### config.mk
export PLATFORM = ihp-sg13g2
export DESIGN_NAME = traffic_phase_sequencer
export DESIGN_NICKNAME = d
export VERILOG_FILES = /design/src/rtl/traffic_phase_sequencer.sv
export SDC_FILE = /design/constraint.sdc
export NUM_CORES = 1
export LEC_CHECK = 0
export BUFFER_PORTS_ARGS = -buffer_cell sg13g2_buf_2
export CAP_MARGIN = 20
export CORE_UTILIZATION = 50
export CTS_CLUSTER_DIAMETER = 40
export CTS_CLUSTER_SIZE = 5
export DETAILED_ROUTE_END_ITERATION = 10
export PLACE_DENSITY = 0.88
export SLEW_MARGIN = 5
export SYNTH_ARGS = -nofsm -noshare
export SYNTH_HDL_FRONTEND = slang
export SYNTH_SLANG_ARGS = --single-unit
### constraint.sdc
create_clock -name clk -period 3.4 [get_ports clk]
set_clock_uncertainty 0.1 [all_clocks]
set_input_delay 0.68 -clock clk [delete_from_list [all_inputs] [get_ports clk]]
set_output_delay 0.68 -clock clk [all_outputs]
set_load 0.05 [all_outputs]
### src/rtl/traffic_phase_sequencer.sv
// traffic_phase_sequencer
// Sequences the N+S and E+W lane pairs through green, yellow and all-red
// clearance phases. In day mode a green is held while the cross street has
// no waiting car. In night mode the greens alternate on a short fixed
// duration.
//
// Ports:
//   clk         system clock, rising edge
//   rst         asynchronous, active-high reset
//   night_mode  1 = night schedule; sampled only on entry to a green
//   car_ns      car waiting on the N or S approach (level)
//   car_ew      car waiting on the E or W approach (level)
//   laneOutput  light word WWSSEENN; per light 11 = green, 01 = yellow, 00 = red
//   loadTime    duration loaded on entry to the current phase
//   timer       cycles remaining in the current phase, minus 1
//   phase       current state encoding
//   phase_done  one-cycle pulse in the first cycle of every new phase
module traffic_phase_sequencer #(
    parameter int unsigned GREEN_TIME   = 60,
    parameter int unsigned YELLOW_TIME  = 5,
    parameter int unsigned ALL_RED_TIME = 2,
    parameter int unsigned NIGHT_TIME   = 20
) (
    input  logic       clk,
    input  logic       rst,
    input  logic       night_mode,
    input  logic       car_ns,
    input  logic       car_ew,
    output logic [7:0] laneOutput,
    output logic [6:0] loadTime,
    output logic [6:0] timer,
    output logic [2:0] phase,
    output logic       phase_done
);

    localparam int unsigned TW = 7;

    localparam logic [TW-1:0] GREEN_DUR  = TW'(GREEN_TIME);
    localparam logic [TW-1:0] YELLOW_DUR = TW'(YELLOW_TIME);
    localparam logic [TW-1:0] RED_DUR    = TW'(ALL_RED_TIME);
    localparam logic [TW-1:0] NIGHT_DUR  = TW'(NIGHT_TIME);

    localparam logic [7:0] LANES_RED       = 8'b0000_0000;
    localparam logic [7:0] LANES_NS_GREEN  = 8'b0011_0011;
    localparam logic [7:0] LANES_NS_YELLOW = 8'b0001_0001;
    localparam logic [7:0] LANES_EW_GREEN  = 8'b1100_1100;
    localparam logic [7:0] LANES_EW_YELLOW = 8'b0100_0100;

    typedef enum logic [2:0] {
        AR_TO_NS  = 3'd0,
        NS_GREEN  = 3'd1,
        NS_YELLOW = 3'd2,
        AR_TO_EW  = 3'd3,
        EW_GREEN  = 3'd4,
        EW_YELLOW = 3'd5
    } state_t;

    state_t        state_q, state_d;
    logic [TW-1:0] timer_q, timer_d;
    logic [TW-1:0] load_q, load_d;
    logic [7:0]    lanes_q, lanes_d;
    logic          done_q, done_d;
    logic          night_q, night_d;
    logic          enter;
    logic [TW-1:0] dur;

    // State and output registers
    always_ff @(posedge clk or posedge rst) begin
        if (rst) begin
            state_q <= AR_TO_NS;
            timer_q <= RED_DUR - TW'(1);
            load_q  <= RED_DUR;
            lanes_q <= LANES_RED;
            done_q  <= 1'b0;
            night_q <= 1'b0;
        end else begin
            state_q <= state_d;
            timer_q <= timer_d;
            load_q  <= load_d;
            lanes_q <= lanes_d;
            done_q  <= done_d;
            night_q <= night_d;
        end
    end

    // Next-state selection and phase-entry loading
    always_comb begin
        state_d = state_q;
        timer_d = (timer_q == '0) ? '0 : timer_q - TW'(1);
        load_d  = load_q;
        lanes_d = lanes_q;
        done_d  = 1'b0;
        night_d = night_q;
        enter   = 1'b0;
        dur     = RED_DUR;

        case (state_q)
            AR_TO_NS: if (timer_q == '0) begin
                state_d = NS_GREEN;
                enter   = 1'b1;
            end
            // Sensors are only looked at once the green has expired; a
            // green with no cross traffic holds at timer 0 without a pulse.
            NS_GREEN: if (timer_q == '0 && (night_q || car_ew)) begin
                state_d = NS_YELLOW;
                enter   = 1'b1;
            end
            NS_YELLOW: if (timer_q == '0) begin
                state_d = AR_TO_EW;
                enter   = 1'b1;
            end
            AR_TO_EW: if (timer_q == '0) begin
                state_d = EW_GREEN;
                enter   = 1'b1;
            end
            EW_GREEN: if (timer_q == '0 && (night_q || car_ns)) begin
                state_d = EW_YELLOW;
                enter   = 1'b1;
            end
            EW_YELLOW: if (timer_q == '0) begin
                state_d = AR_TO_NS;
                enter   = 1'b1;
            end
            // Illegal codes fall back to the N+S clearance phase
            default: begin
                state_d = AR_TO_NS;
                enter   = 1'b1;
            end
        endcase

        if (enter) begin
            case (state_d)
                NS_GREEN: begin
                    dur     = night_mode ? NIGHT_DUR : GREEN_DUR;
                    lanes_d = LANES_NS_GREEN;
                    night_d = night_mode;
                end
                NS_YELLOW: begin
                    dur     = YELLOW_DUR;
                    lanes_d = LANES_NS_YELLOW;
                end
                EW_GREEN: begin
                    dur     = night_mode ? NIGHT_DUR : GREEN_DUR;
                    lanes_d = LANES_EW_GREEN;
                    night_d = night_mode;
                end
                EW_YELLOW: begin
                    dur     = YELLOW_DUR;
                    lanes_d = LANES_EW_YELLOW;
                end
                default: begin
                    dur     = RED_DUR;
                    lanes_d = LANES_RED;
                end
            endcase
            timer_d = dur - TW'(1);
            load_d  = dur;
            done_d  = 1'b1;
        end
    end

    assign phase      = 3'(state_q);
    assign timer      = timer_q;
    assign loadTime   = load_q;
    assign laneOutput = lanes_q;
    assign phase_done = done_q;

endmodule

### ihp-sg13g2_excerpts/config.mk
# From ihp-sg13g2/config.mk (excerpt)
# The design's config.mk overrides what is set with ?=.
export DONT_USE_CELLS += \
sg13g2_lgcp_1 \
sg13g2_sighold \
sg13g2_slgcp_1 \
sg13g2_dfrbp_2
export IO_PLACER_V ?= Metal2
export IO_PLACER_H ?= Metal3
export CORE_MARGIN ?= 17.5
export PLACE_DENSITY ?= 0.65
export MIN_ROUTING_LAYER    ?= Metal2
export MAX_ROUTING_LAYER    ?= Metal5
### ihp-sg13g2_excerpts/tech.lef
# From ihp-sg13g2/lef/sg13g2_tech.lef (excerpt)
LAYER Metal1
  TYPE ROUTING ;
  DIRECTION HORIZONTAL ;
  PITCH 0.42 ;
  WIDTH 0.16 ;
END Metal1
LAYER Metal2
  TYPE ROUTING ;
  DIRECTION VERTICAL ;
  PITCH 0.48 ;
  WIDTH 0.20 ;
END Metal2
LAYER Metal3
  TYPE ROUTING ;
  DIRECTION HORIZONTAL ;
  PITCH 0.42 ;
  WIDTH 0.20 ;
END Metal3
LAYER Metal4
  TYPE ROUTING ;
  DIRECTION VERTICAL ;
  PITCH 0.48 ;
  WIDTH 0.20 ;
END Metal4
LAYER Metal5
  TYPE ROUTING ;
  DIRECTION HORIZONTAL ;
  PITCH 0.42 ;
  WIDTH 0.20 ;
END Metal5
# From ihp-sg13g2/lef/sg13g2_stdcell.lef (excerpt)
SITE CoreSite
  CLASS CORE ;
  SIZE 0.48 BY 3.78 ;
END CoreSite
### ihp-sg13g2_excerpts/setRC.tcl
# From ihp-sg13g2/setRC.tcl (excerpt)
# Resistance in kohm and capacitance in pF, per um of wire. Final timing uses extracted values instead.
set_layer_rc -layer Metal2 -resistance 2.53519E-03 -capacitance 1.69121E-04
set_layer_rc -layer Metal3 -resistance 1.54329E-03 -capacitance 1.82832E-04
set_layer_rc -layer Metal4 -resistance 6.31424E-04 -capacitance 1.66454E-04
set_layer_rc -layer Metal5 -resistance 6.84051E-04 -capacitance 8.57431E-05
set_wire_rc -signal -resistance 2.07259E-03 -capacitance 1.73072E-04
set_wire_rc -clock -resistance 2.48603E-03 -capacitance 1.44812E-04
### ihp-sg13g2_excerpts/cells.lib
/* Parts of the Liberty data used for synthesis and timing (excerpt, values as in the source). It
   holds, for a selection of cell families, the type with the most total area after synthesis (run
   1). Some cells of the worst setup path after layout (run 1) are included. Delay tables are given
   for some arcs of that path. The other tables are samples, cut to their first index points.
   Everything else is left out. */
/* ihp-sg13g2/lib/sg13g2_stdcell_typ_1p20V_25C.lib */
library (sg13g2_stdcell_typ_1p20V_25C) {
  delay_model : table_lookup;
  capacitive_load_unit (1,pf);
  leakage_power_unit : "1pW";
  time_unit : "1ns";
  voltage_unit : "1V";
  nom_temperature : 25;
  nom_voltage : 1.2;
  operating_conditions (sg13g2_stdcell_typ_1p20V_25C) {
    process : 1;
    temperature : 25;
    voltage : 1.2;
  }
  lu_table_template (TIMING_DELAY_7x7ds1) {
    variable_1 : input_net_transition;
    variable_2 : total_output_net_capacitance;
  }
  power_lut_template (passive_POWER_7x1ds1) {
    variable_1 : input_transition_time;
  }
  cell (sg13g2_a21o_1) {
    area : 12.7008;
    cell_leakage_power : 158.296;
    pin (X) {
      direction : "output";
      function : "((A1*A2)+B1)";
    }
    pin (A1) {
      direction : "input";
      capacitance : 0.00271758;
    }
    pin (A2) {
      direction : "input";
      capacitance : 0.00280734;
    }
    pin (B1) {
      direction : "input";
      capacitance : 0.00263163;
    }
  }
  cell (sg13g2_buf_1) {
    area : 7.2576;
    pin (X) {
      direction : "output";
      function : "A";
      timing () {
        related_pin : "A";
        timing_sense : positive_unate;
        timing_type : combinational;
        cell_rise (TIMING_DELAY_7x7ds1) {
          index_1 ("0.0186, 0.0966, 0.174, 0.3294, 0.6408, 1.263, 2.5074");
          index_2 ("0.001, 0.0234, 0.039, 0.0648, 0.108, 0.18, 0.3");
          values ( \
            "0.0497009, 0.115315, 0.158891, 0.230819, 0.350969, 0.551218, 0.884669", \
            "0.0829743, 0.149228, 0.192875, 0.26469, 0.385024, 0.585176, 0.91895", \
            "0.103788, 0.170779, 0.214343, 0.286279, 0.406452, 0.606907, 0.940268", \
            "0.132908, 0.202704, 0.246186, 0.317797, 0.437829, 0.63809, 0.971759", \
            "0.172056, 0.249008, 0.292117, 0.363637, 0.483223, 0.683356, 1.01661", \
            "0.224761, 0.315172, 0.358203, 0.429152, 0.5489, 0.747993, 1.08054", \
            "0.295565, 0.406667, 0.45348, 0.525325, 0.64542, 0.845755, 1.1786" \
          );
        }
      }
    }
    pin (A) {
      direction : "input";
      capacitance : 0.00226339;
    }
  }
  cell (sg13g2_buf_2) {
    area : 9.072;
    pin (X) {
      direction : "output";
      function : "A";
      timing () {
        related_pin : "A";
        timing_sense : positive_unate;
        timing_type : combinational;
        cell_rise (TIMING_DELAY_7x7ds1) {
          index_1 ("0.0186, 0.0966, 0.174, 0.3294, 0.6408, 1.263, 2.5074");
          index_2 ("0.001, 0.0468, 0.078, 0.1296, 0.216, 0.36, 0.6");
          values ( \
            "0.0560683, 0.126202, 0.169967, 0.241918, 0.362315, 0.562233, 0.895548", \
            "0.0935084, 0.164723, 0.20844, 0.280341, 0.400506, 0.601202, 0.934418", \
            "0.117733, 0.190429, 0.234213, 0.306203, 0.42641, 0.626761, 0.960431", \
            "0.152792, 0.229717, 0.272788, 0.344359, 0.46425, 0.664215, 0.997503", \
            "0.200937, 0.287749, 0.330368, 0.401223, 0.520785, 0.719891, 1.05289", \
            "0.26609, 0.368462, 0.411913, 0.48229, 0.601108, 0.800279, 1.13212", \
            "0.354724, 0.48041, 0.528316, 0.600564, 0.719995, 0.917843, 1.24889" \
          );
        }
      }
    }
    pin (A) {
      direction : "input";
      capacitance : 0.00261926;
    }
  }
  cell (sg13g2_dfrbpq_1) {
    area : 48.9888;
    cell_leakage_power : 510.516;
    pin (Q) {
      direction : "output";
      function : "IQ";
      timing () {
        related_pin : "CLK";
        timing_sense : non_unate;
        timing_type : rising_edge;
        cell_rise (TIMING_DELAY_7x7ds1) {
          index_1 ("0.0186, 0.0966, 0.174, 0.3294, 0.6408, 1.263, 2.5074");
          index_2 ("0.001, 0.0234, 0.039, 0.0648, 0.108, 0.18, 0.3");
          values ( \
            "0.156312, 0.221556, 0.264872, 0.336742, 0.456284, 0.655461, 0.98727", \
            "0.193883, 0.259702, 0.303134, 0.374646, 0.494267, 0.693571, 1.02603", \
            "0.219552, 0.28525, 0.328671, 0.400172, 0.519756, 0.718981, 1.05283", \
            "0.258003, 0.323679, 0.367198, 0.438686, 0.558207, 0.75734, 1.0894", \
            "0.313349, 0.378983, 0.422406, 0.494019, 0.613563, 0.812697, 1.14462", \
            "0.389671, 0.455303, 0.498808, 0.570266, 0.689911, 0.889149, 1.22102", \
            "0.492522, 0.55849, 0.601935, 0.673454, 0.793027, 0.992345, 1.32417" \
          );
        }
      }
    }
    pin (CLK) {
      direction : "input";
      capacitance : 0.00276968;
      internal_power () {
        rise_power (passive_POWER_7x1ds1) {
          index_1 ("0.0186, 0.0966");
          values ( \
            "0.0110468, 0.0106605" \
          );
        }
      }
    }
    pin (D) {
      direction : "input";
      capacitance : 0.00141962;
    }
    pin (RESET_B) {
      direction : "input";
      capacitance : 0.00508666;
    }
    ff (IQ,IQN) {
      clear : "RESET_B'";
      clocked_on : "CLK";
      next_state : "D";
    }
  }
  cell (sg13g2_mux2_1) {
    area : 18.144;
    cell_leakage_power : 246.339;
    pin (X) {
      direction : "output";
      function : "(!S*A0)+(S*A1)";
    }
    pin (A0) {
      direction : "input";
      capacitance : 0.00278055;
    }
    pin (A1) {
      direction : "input";
      capacitance : 0.00288461;
    }
    pin (S) {
      direction : "input";
      capacitance : 0.00505031;
    }
  }
  cell (sg13g2_nor2_1) {
    area : 7.2576;
    cell_leakage_power : 82.9235;
    pin (Y) {
      direction : "output";
      function : "!(A+B)";
    }
    pin (A) {
      direction : "input";
      capacitance : 0.00304068;
    }
    pin (B) {
      direction : "input";
      capacitance : 0.00291906;
    }
  }
  cell (sg13g2_o21ai_1) {
    area : 9.072;
    cell_leakage_power : 126.64;
    pin (Y) {
      direction : "output";
      function : "!((A1+A2)*B1)";
    }
    pin (A1) {
      direction : "input";
      capacitance : 0.00337155;
    }
    pin (A2) {
      direction : "input";
      capacitance : 0.0033406;
    }
    pin (B1) {
      direction : "input";
      capacitance : 0.00320963;
    }
  }
}
# == Word-level counts from Yosys, hierarchy flattened ==
# Index checks and enable logic that the tools add are counted.
# word_totals
ramBits,0
register_bits,27
memories,0
romBits,0
latch_bits,0
out_inout_bits,26
# classes
n_eq_ne,9
order_cmp,0
n_shift,0
n_mux,18
n_reduce_logical,10
mul,0
bitwise,0
n_div,0
n_addsub,2
# op_table
cell,count
8-bit case mux with 4 select lines,1
7-bit 2-to-1 mux,3
3-bit 2-to-1 mux,6
3-bit case mux with 6 select lines,1
"7-bit by 1-bit subtractor with 7-bit output, second input constant",2
"3-bit == test, second input constant",4
6-bit case mux with 2 select lines,1
"3-bit by 2-bit == test with 1-bit output, second input constant",3
7-bit logical NOT,1
"3-bit by 1-bit == test with 1-bit output, second input constant",2
6-bit 2-to-1 mux,1
1-bit 2-to-1 mux,4
2-bit OR reduction,2
4-bit OR reduction,1
3-bit logical NOT,1
1-bit case mux with 3 select lines,1
1-bit logical AND,2
1-bit logical OR,2
2-bit AND reduction,1

# == Depth between registers and ports, before layout ==
# Gate-level depths: netlist (run 1).
# logic_depth
ltp_word,10
ltp_mapped,7
ltp_nobuf,5

# == Least setup slack after synthesis (run 1) ==
# Ideal clock, no wire load.
# synth_path
path_type,input to register
from,in car_ns
to,reg lanes_q[6] (netlist: laneOutput[6])
arrival_time_ps,1273
setup_ps,124
setup_slack_ps,1903
path_stages,5
path_cell_list,or2_1 -> mux2_1 -> or3_1 -> nand2_2 -> mux2_1
# synth_via
elab_chain_cells,6
elab_cells_between_ends,11
classes_between,4 x eq/ne; 5 x mux; 2 x reduce/logical
# synth_lines
item,line_no,rtl
start: declaration,27,"input logic car_ns,"
1-bit logical OR (*),116,EW_GREEN: if (timer_q == '0 && (night_q || car_ns)) begin
1-bit logical AND (*),116,
3-bit 2-to-1 mux,116,
3-bit case mux with 6 select lines,97,case (state_q)
"3-bit == test, or another cell as far along",132,case (state_d)
8-bit case mux with 4 select lines,132,
end signal: assignment,80,lanes_q <= lanes_d;
end: declaration,61,"logic [7:0] lanes_q, lanes_d;"
# Mark *: on every way between the ends. The rest lies on a longest branch, timed or not.
# A chain may end at the register's enable or synchronous reset.

# == Worst setup path after layout (run 1) ==
# layout_path
from,reg state_q[2] (netlist: phase[2])
to,out phase[2]
# layout_rtl
item,line_no,rtl
start: declaration,58,"state_t state_q, state_d;"
start signal: assignment,77,state_q <= state_d;
end: declaration,32,"output logic [2:0] phase,"
# No word-level cell between the ends.

# == Use of the excerpt's cells after synthesis (run 1) ==
# synth_cells_by_type
lib_cell,count,total_area_um2
dfrbpq_1,21,1028.8
o21ai_1,19,172.4
mux2_1,5,90.7
a21o_1,7,88.9
nor2_1,11,79.8
buf_1,10,72.6
types not in the excerpt (20),53,520.5
total,126,2053.7

# == Cell delays on the worst setup path of the routed design (run 1) ==
# Extracted parasitics: loads include the wires, and delays are computed at the effective capacitance, not at the whole load.
# layout_path_start
path_type,register to output
launch_clk_at_ns,0.1950
# layout_path_arcs
lib_cell,arc,edges,wire_delay_in_ns,input_slew_ns,fanout,load_cap_pF,cell_delay_ns,out_arrival_ns
dfrbpq_1,CLK to Q,rise to rise,0.0000,0.0584,5,0.0245,0.2439,0.4389
buf_1,A to X,rise to rise,0.0001,0.1054,8,0.0392,0.1955,0.6345
buf_2,A to X,rise to rise,0.0004,0.1647,1,0.0529,0.1954,0.8303
# layout_path_end
arrival_time_ns,0.8311
required_ns,2.6200
setup_slack_ns,1.7889

==> results of run 1 <==
kinds of logic after synthesis:
| logic type | Yosys count | share of synthesized area [%] |
|---|---|---|
| AND/OR/NAND/NOR | 43 | 20.1 |
| AO/OA/AOI/OAI | 33 | 16.2 |
| flip-flops | 21 | 50.1 |
| buffers and inverters | 21 | 7.33 |
| multiplexers | 5 | 4.42 |
| XOR/XNOR | 2 | 1.41 |
| other | 1 | 0.353 |
final timing paths:
path	startpoint	to	slack, ns	depth (start not counted)
setup / recovery	phase[2]	phase[2]	1.79	2
hold / removal	loadTime[0]	loadTime[0]	0.20	2
setup reg to reg	timer[5]	loadTime[3]	1.96	5
hold reg to reg	loadTime[0]	loadTime[0]	0.20	2
max in group asynchronous	rst	laneOutput[4]	2.19	3
min in group asynchronous	rst	loadTime[3]	0.72	2
metal layers:
layer	vias to the layer above	track usage, %	wire length (um)
Metal1	503	-	-
Metal2	446	16.2	2040
Metal3	21	8.93	1670
Metal4	0	0	78
Metal5	-	0	0
area by class of cell:
class / count / area [um^2] / share of cell area, %
sequential: 21 / 1030 / 44.3
multi-input combinational: 83 / 867 / 37.4
timing repair buffer: 35 / 307 / 13.2
inverter: 9 / 49.0 / 2.11
clock buffer: 5 / 45.4 / 1.95
clock inverter: 3 / 16.3 / 0.704
tie: 1 / 7.26 / 0.313
Yosys cell counts (all sizes together):
| cell type | instances | share of area (%) |
|---|---|---|
| inv | 9 | 2.4 |
| a21o | 7 | 4.3 |
| a21oi | 2 | 0.88 |
| nor3 | 4 | 2.1 |
| dfrbpq | 21 | 50 |
| xnor2 | 1 | 0.71 |
| nand2b | 4 | 2.0 |
| nand3 | 1 | 0.44 |
| xor2 | 1 | 0.71 |
| or2 | 4 | 1.8 |
| nor2 | 11 | 3.9 |
| mux2 | 5 | 4.4 |
| o21ai | 19 | 8.4 |
| buf | 12 | 4.9 |
| a22oi | 5 | 2.6 |
| nor2b | 2 | 1.1 |
| tielo | 1 | 0.35 |
| nand2 | 7 | 2.7 |
| nor4 | 6 | 3.7 |
| or3 | 4 | 2.5 |
worst reg2reg max path: cells and delay by family (launching register included):
kind / cells / stage delay, ns
DFF: 1 / 0.25
and+or+nand+nor: 4 / 0.90
AOI/OAI and AO/OA: 1 / 0.09
power groups by stage:
stage	clock [W]	sequential [W]	combinational, W
floorplan	0	0.000329	0.00000844
global route	0.0000984	0.000322	0.0000151
global placement	0	0.000328	0.0000131
detailed placement	0	0.000328	0.0000136
finish	0.0000834	0.000323	0.0000138
CTS	0.0000868	0.000323	0.0000137
flip-flops by register name, summed over array words and instances, names as in the netlist:
register / flops
loadTime: 5
night_q: 1
phase_done: 1
laneOutput: 4
phase: 3
timer: 7
stage by stage:
step	std cells	power [W]	hold WS (ns)
after floorplan	126	0.000337	0.195
final	157	0.000420	0.203
after global routing	157	0.000435	0.240
after global placement	149	0.000341	0.186
after detailed placement	149	0.000342	0.189
after CTS	157	0.000423	0.206
cell usage in the layout (no fill, tap or decap):
cell type,n
a21o_1,7
a21oi_1,2
a22oi_1,5
buf_1,6
buf_2,34
dfrbpq_1,21
inv_1,12
mux2_1,5
nand2_1,6
nand2_2,1
nand2b_1,3
nand2b_2,1
nand3_1,1
nor2_1,11
nor2b_1,1
nor2b_2,1
nor3_1,3
nor3_2,1
nor4_1,5
nor4_2,1
o21ai_1,19
or2_1,4
or3_1,4
tielo,1
xnor2_1,1
xor2_1,1
==> metrics, run 1 <==
status complete, no violations; hold-fix buffer count after cts 0; register share of total power 76.9%; Antenna Nets Post-Route 0; Hold Vio Cnt, Final 0; Skew-Pair Late Insertion Delay 0.20 ns; FF+latch count, synth 21; area of the core 3830 um^2; TritonCTS clock tree done; Die Ht 99.1 um; arrival time of the worst setup path 0.83 ns; Mapped Avg Cell Area 16.3 um^2; number of sinks on the clock net 21; via count normalized by instance count 6.18; count of mapped cells out of synthesis 126; global routing usage summed across all routing layers 6.05%; total net switching power 0.0000614 W; setup repair after global routing missed its margin false; # diodes 0; instance area at placement 2260 um^2; fmax 621 MHz; total detailed-routing wirelength 3790 um; total CTS buffers 5; Synth warnings 1; Worst Setup Path Type reg2out; Layout Nets 161; First-pass DRT Iterations 4; detailed-route DRC error count 0; family with the most delay on the worst path buffers and inverters; wire length of the first global-routing pass 6300 um; pin count of the biggest net entering global routing 9; synthesized area 2050 um^2; total number of vias 970; Slew Limit Fails 0; vias in the first global route 992; Least-Margin Pin Slew 0.258 ns; proportion of synthesized chip area in sequential cells 50.1%; layout overhead on the synthesized area 13.0%; Final GP Congestion 0.491; Post-Place Worst Slack 1.75 ns; type of element launching the critical path flop; largest stage delay on the critical path 0.24 ns; Design Area, Final 2320 um^2; Clock power frac 19.9%; Setup-failing EPs final 0; power density normalized to cell area 181 nW/um^2; count of cells resized by post-cts repair 0; number of max-fanout violations in the final report 0; tap cells 0; postcts setup bufs 0; First DRT Iteration DRCs 95; leakage dissipation 104 nW; Core Rows 16; Max Root-Sink Buffers 2; crit path time final 1.61 ns; kind of end point of the critical path primary output; minimum setup slack in the final design 1.79 ns; Power Internal 0.000359 W; Layout Utilization 60.6%; total negative setup slack 0 ns; CTS HTree Levels 2; die area 9820 um^2; Crit path required time 2.62 ns; Gate power share 3.3%; sum of net half-perimeters after detailed placement 2940 um; IR drop worst, VDD 1040 uV; ordered cell list for the critical path buf_1, buf_2; number of violations of the max-capacitance limit 0; I/O pin count 31; Net Sw Frac 14.6%; Port Buffers 29; Worst path slowest cell dfrbpq_1; Tcrit/Tclk final 47.4%; clock tree root buffer cell buf_2; post-DR wirelength/cell 24.1 um; antenna violations before repair 0; path category of the worst min-delay check reg2reg; initial core utilization 53.6%; floorplan die width 99.1 um; worst relative slew slack 89.7%; share of layout cells above drive strength 1 24.8%; worst-path fanout max 8; count of buffering cells on the critical path with inverters included 2; Clock transition at path regs 0.06 ns; Synth cell types 26; Remaining Overflow, GRT 0; net count of the mapped netlist 131; total of fill cells in the finished design 212
Power figures use the tool's default switching activity.
==> run 2, diff against run 1 <==
- ABC_AREA: unset -> 1
- CORE_AREA: unset -> 18 18 81 84
- CORE_UTILIZATION: 50 -> unset
- DIE_AREA: unset -> 0 0 99 102
- clock period: 3.4 -> 1.54 ns (I/O delays scaled with it)
==> metrics, run 2 <==
status complete, no violations (unchanged); floorplan die width 99 um (was 99.1 um); family with the most delay on the worst path simple AND/OR/NAND/NOR gates (was buffers and inverters); Metal2 Wirelength 2010 um (was 2040 um); Synth warnings 1 (unchanged); number of flip-flops in the largest register 7 (unchanged); Final Instance Count excl. Fillers 166 (was 157); dominant cell by count in the synthesized netlist nand2_1 (was dfrbpq_1); Final GP Congestion 0.471 (was 0.491); die area 10100 um^2 (was 9820 um^2); most frequent cells in the layout buf_2 (36), nand2_1 (21), inv_1 (20), dfrbpq_1 (20), nand3_1 (12) (was buf_2 (34), dfrbpq_1 (21), o21ai_1 (19), inv_1 (12), nor2_1 (11)); most common cell type on the critical path nand3_1; Post-Place Worst Slack -0.0190 ns (was 1.75 ns); Antenna Nets Post-Route 0 (unchanged); fmax 685 MHz; Slew Limit Fails 0 (unchanged); Hold Vio Cnt, Final 0 (unchanged); Worst path slowest cell dfrbpq_1 (unchanged); multi-input combinational cell area 697 um^2 (was 867 um^2); proportion of netlist area held by the largest area contributor 53.9% (was 50.1%); Tcrit/Tclk final 94.7%; count of buffering cells on the critical path with inverters included 1 (was 2); FF+latch count, synth 21 (unchanged); area taken by flip-flops and latches 1030 um^2 (about the same); net count of the mapped netlist 130 (was 131); Worst Setup Path Type reg2reg (was reg2out); wire length of the first global-routing pass 5630 um (was 6300 um); power density normalized to cell area 1120 nW/um^2 (was 181 nW/um^2); sum of net half-perimeters after detailed placement 2800 um (was 2940 um); number of max-fanout violations in the final report 0 (unchanged); tap cells 0 (unchanged); Max Root-Sink Buffers 2 (unchanged); Mapped Avg Cell Area 15.3 um^2 (was 16.3 um^2); ordered cell list for the critical path nor3_2, nand3_1, nor3_2, nand3_1, nand3_1, buf_1, a21oi_2, o21ai_1 (was buf_1, buf_2); layout overhead on the synthesized area 18.4% (was 13.0%); First DRT Iteration DRCs 79 (was 95); number of sinks on the clock net 21 (unchanged); # diodes 0 (unchanged); type of element launching the critical path flop (unchanged); Die Ht 102 um (was 99.1 um); Skew-Pair Late Insertion Delay 0.20 ns (about the same); I/O pin count 31 (unchanged); post-DR wirelength/cell 21.3 um (was 24.1 um); cell total after placement 153 (was 149); total number of vias 893 (was 970); Port Buffers 29 (unchanged); Setup-failing EPs final 0 (unchanged); setup repair after global routing missed its margin true (was false); Metal4 Routed Length 124 um (was 78 um); TritonCTS clock tree done (unchanged); detailed-route DRC error count 0 (unchanged); cell depth of the worst min-delay path 3 (was 2); hold-fix buffer count after cts 0 (unchanged); total negative setup slack 0 ns (unchanged); most common cell after layout, fill and taps aside buf_2 (unchanged); global routing usage summed across all routing layers 5.32% (was 6.05%); Remaining Overflow, GRT 0 (unchanged); Core Rows 17 (was 16); routed wire length on Metal3 1410 um (was 1670 um); path category of the worst min-delay check in2reg (was reg2reg); reg2reg end loadTime[4] (was loadTime[3]); IR drop worst, VDD 15100 uV (was 1040 uV); First-pass DRT Iterations 4 (unchanged); dominant cells by area after synthesis dfrbpq_1 (54%), nand2_1 (8.4%), nand3_1 (5.7%) (was dfrbpq_1 (50%), o21ai_1 (8.4%), mux2_1 (4.4%)); largest stage delay on the critical path 0.22 ns (was 0.24 ns); vias in the first global route 930 (was 992); Synth cell types 21 (was 26); worst-path fanout max 5 (was 8); Least-Margin Pin Slew 0.232 ns (was 0.258 ns); kind of end point of the critical path flop (was primary output); Crit path required time 1.51 ns (was 2.62 ns); Reg2Reg Launch Point timer[1] (was timer[5]); Layout Nets 170 (was 161); worst hold path startpoint night_mode (was loadTime[0]); worst-case reg-to-reg path depth 8 (was 5); number of violations of the max-capacitance limit 0 (unchanged); total CTS buffers 5 (unchanged); share of layout cells above drive strength 1 28.9% (was 24.8%); total of fill cells in the finished design 239 (was 212); synthesized area 1910 um^2 (was 2050 um^2); count of mapped cells out of synthesis 125 (was 126); crit path time final 1.46 ns; total detailed-routing wirelength 3540 um (was 3790 um); endpoint with the worst hold slack night_q (was loadTime[0]); area of the core 4010 um^2 (was 3830 um^2); most instantiated cells after synthesis nand2_1 (22), dfrbpq_1 (21), inv_1 (18), nand3_1 (12), nor2_1 (11) (was dfrbpq_1 (21), o21ai_1 (19), nor2_1 (11), buf_1 (10), inv_1 (9)); via count normalized by instance count 5.38 (was 6.18); CTS HTree Levels 2 (unchanged); Synth Flop Type dfrbpq_1 (unchanged); r2r setup slk 0.08 ns (was 1.96 ns); antenna violations before repair 0 (unchanged); initial core utilization 47.6% (was 53.6%); Clock transition at path regs 0.06 ns (about the same); leakage dissipation 118 nW (was 104 nW); worst relative slew slack 90.7% (was 89.7%); minimum setup slack in the final design 0.0810 ns (was 1.79 ns); proportion of synthesized chip area in sequential cells 53.9% (was 50.1%); arrival time of the worst setup path 1.43 ns (was 0.83 ns); pin count of the biggest net entering global routing 9 (unchanged); clock tree root buffer cell buf_2 (unchanged); top cell type by total area after synthesis dfrbpq_1 (unchanged)
-- run 2: cells by family (layout without fill, tap and decap cells) --
group                     count (synthesis)  after routing  share of synthesized area, %
other                                     1              1                         0.380
DFF                                      21             21                          53.9
muxes                                     1              1                         0.951
and+or+nand+nor                          57             57                          25.1
xor gates and xnor gates                  3              3                          2.28
buffers and inverters                    27             68                          9.60
AOI/OAI and AO/OA                        15             15                          7.79
-- run 2: what timing repair did --
action	CTS	global route
pin swaps	0	2
endpoints found under the setup margin	5	11
setup buffers	2	3
gates resized for setup	0	5
-- run 2: worst min-delay path, cell delays in order --
cell     delay (ns)
buf_2          0.06
nand2_1        0.03
nand2_1        0.04
-- run 2: layout make-up --
type,count,area share (%)
sequential,21,45.6
multi-input combinational,76,30.8
timing repair buffer,40,15.3
inverter,20,5.22
clock buffer,5,2.01
clock inverter,3,0.722
tie,1,0.321
-- run 2: layer usage --
layer	GRT usage (%)	share of wire, %	vias up
Metal2	14.3	57	384
Metal4	0.0940	3.5	0
Metal1	-	-	486
Metal5	0	0	-
Metal3	7.58	40	23
-- run 2: power breakdown --
group          internal, W  switching (W)  total (W)
combinational     0.000356       0.000814    0.00117
sequential         0.00107       0.000104    0.00117
clock            0.0000707       0.000120   0.000191
total              0.00150        0.00104    0.00254
-- run 2: how the worst max path moves through the flow --
stage | endpoint | cells after the start | slack, ns | from
after floorplan | loadTime[3] | 10 | 0.03 | timer[1]
after global placement | loadTime[1] | 9 | 0.05 | phase[1]
after detailed placement | loadTime[4] | 9 | -0.02 | timer[0]
after CTS | loadTime[4] | 9 | 0.02 | timer[0]
after global routing | loadTime[4] | 8 | -0.01 | timer[1]
final | loadTime[4] | 8 | 0.08 | timer[1]
-- run 2: per-stage QoR --
step	power (W)	area (um^2)	util [%]	hold slack, ns
after floorplan	0.00204	1910	-	0.188
after global placement	0.00232	2150	53.6	0.199
after detailed placement	0.00234	2150	53.6	0.203
after CTS	0.00253	2230	55.5	0.170
after global routing	0.00269	2260	56.4	0.153
final	0.00254	2260	56.4	0.177
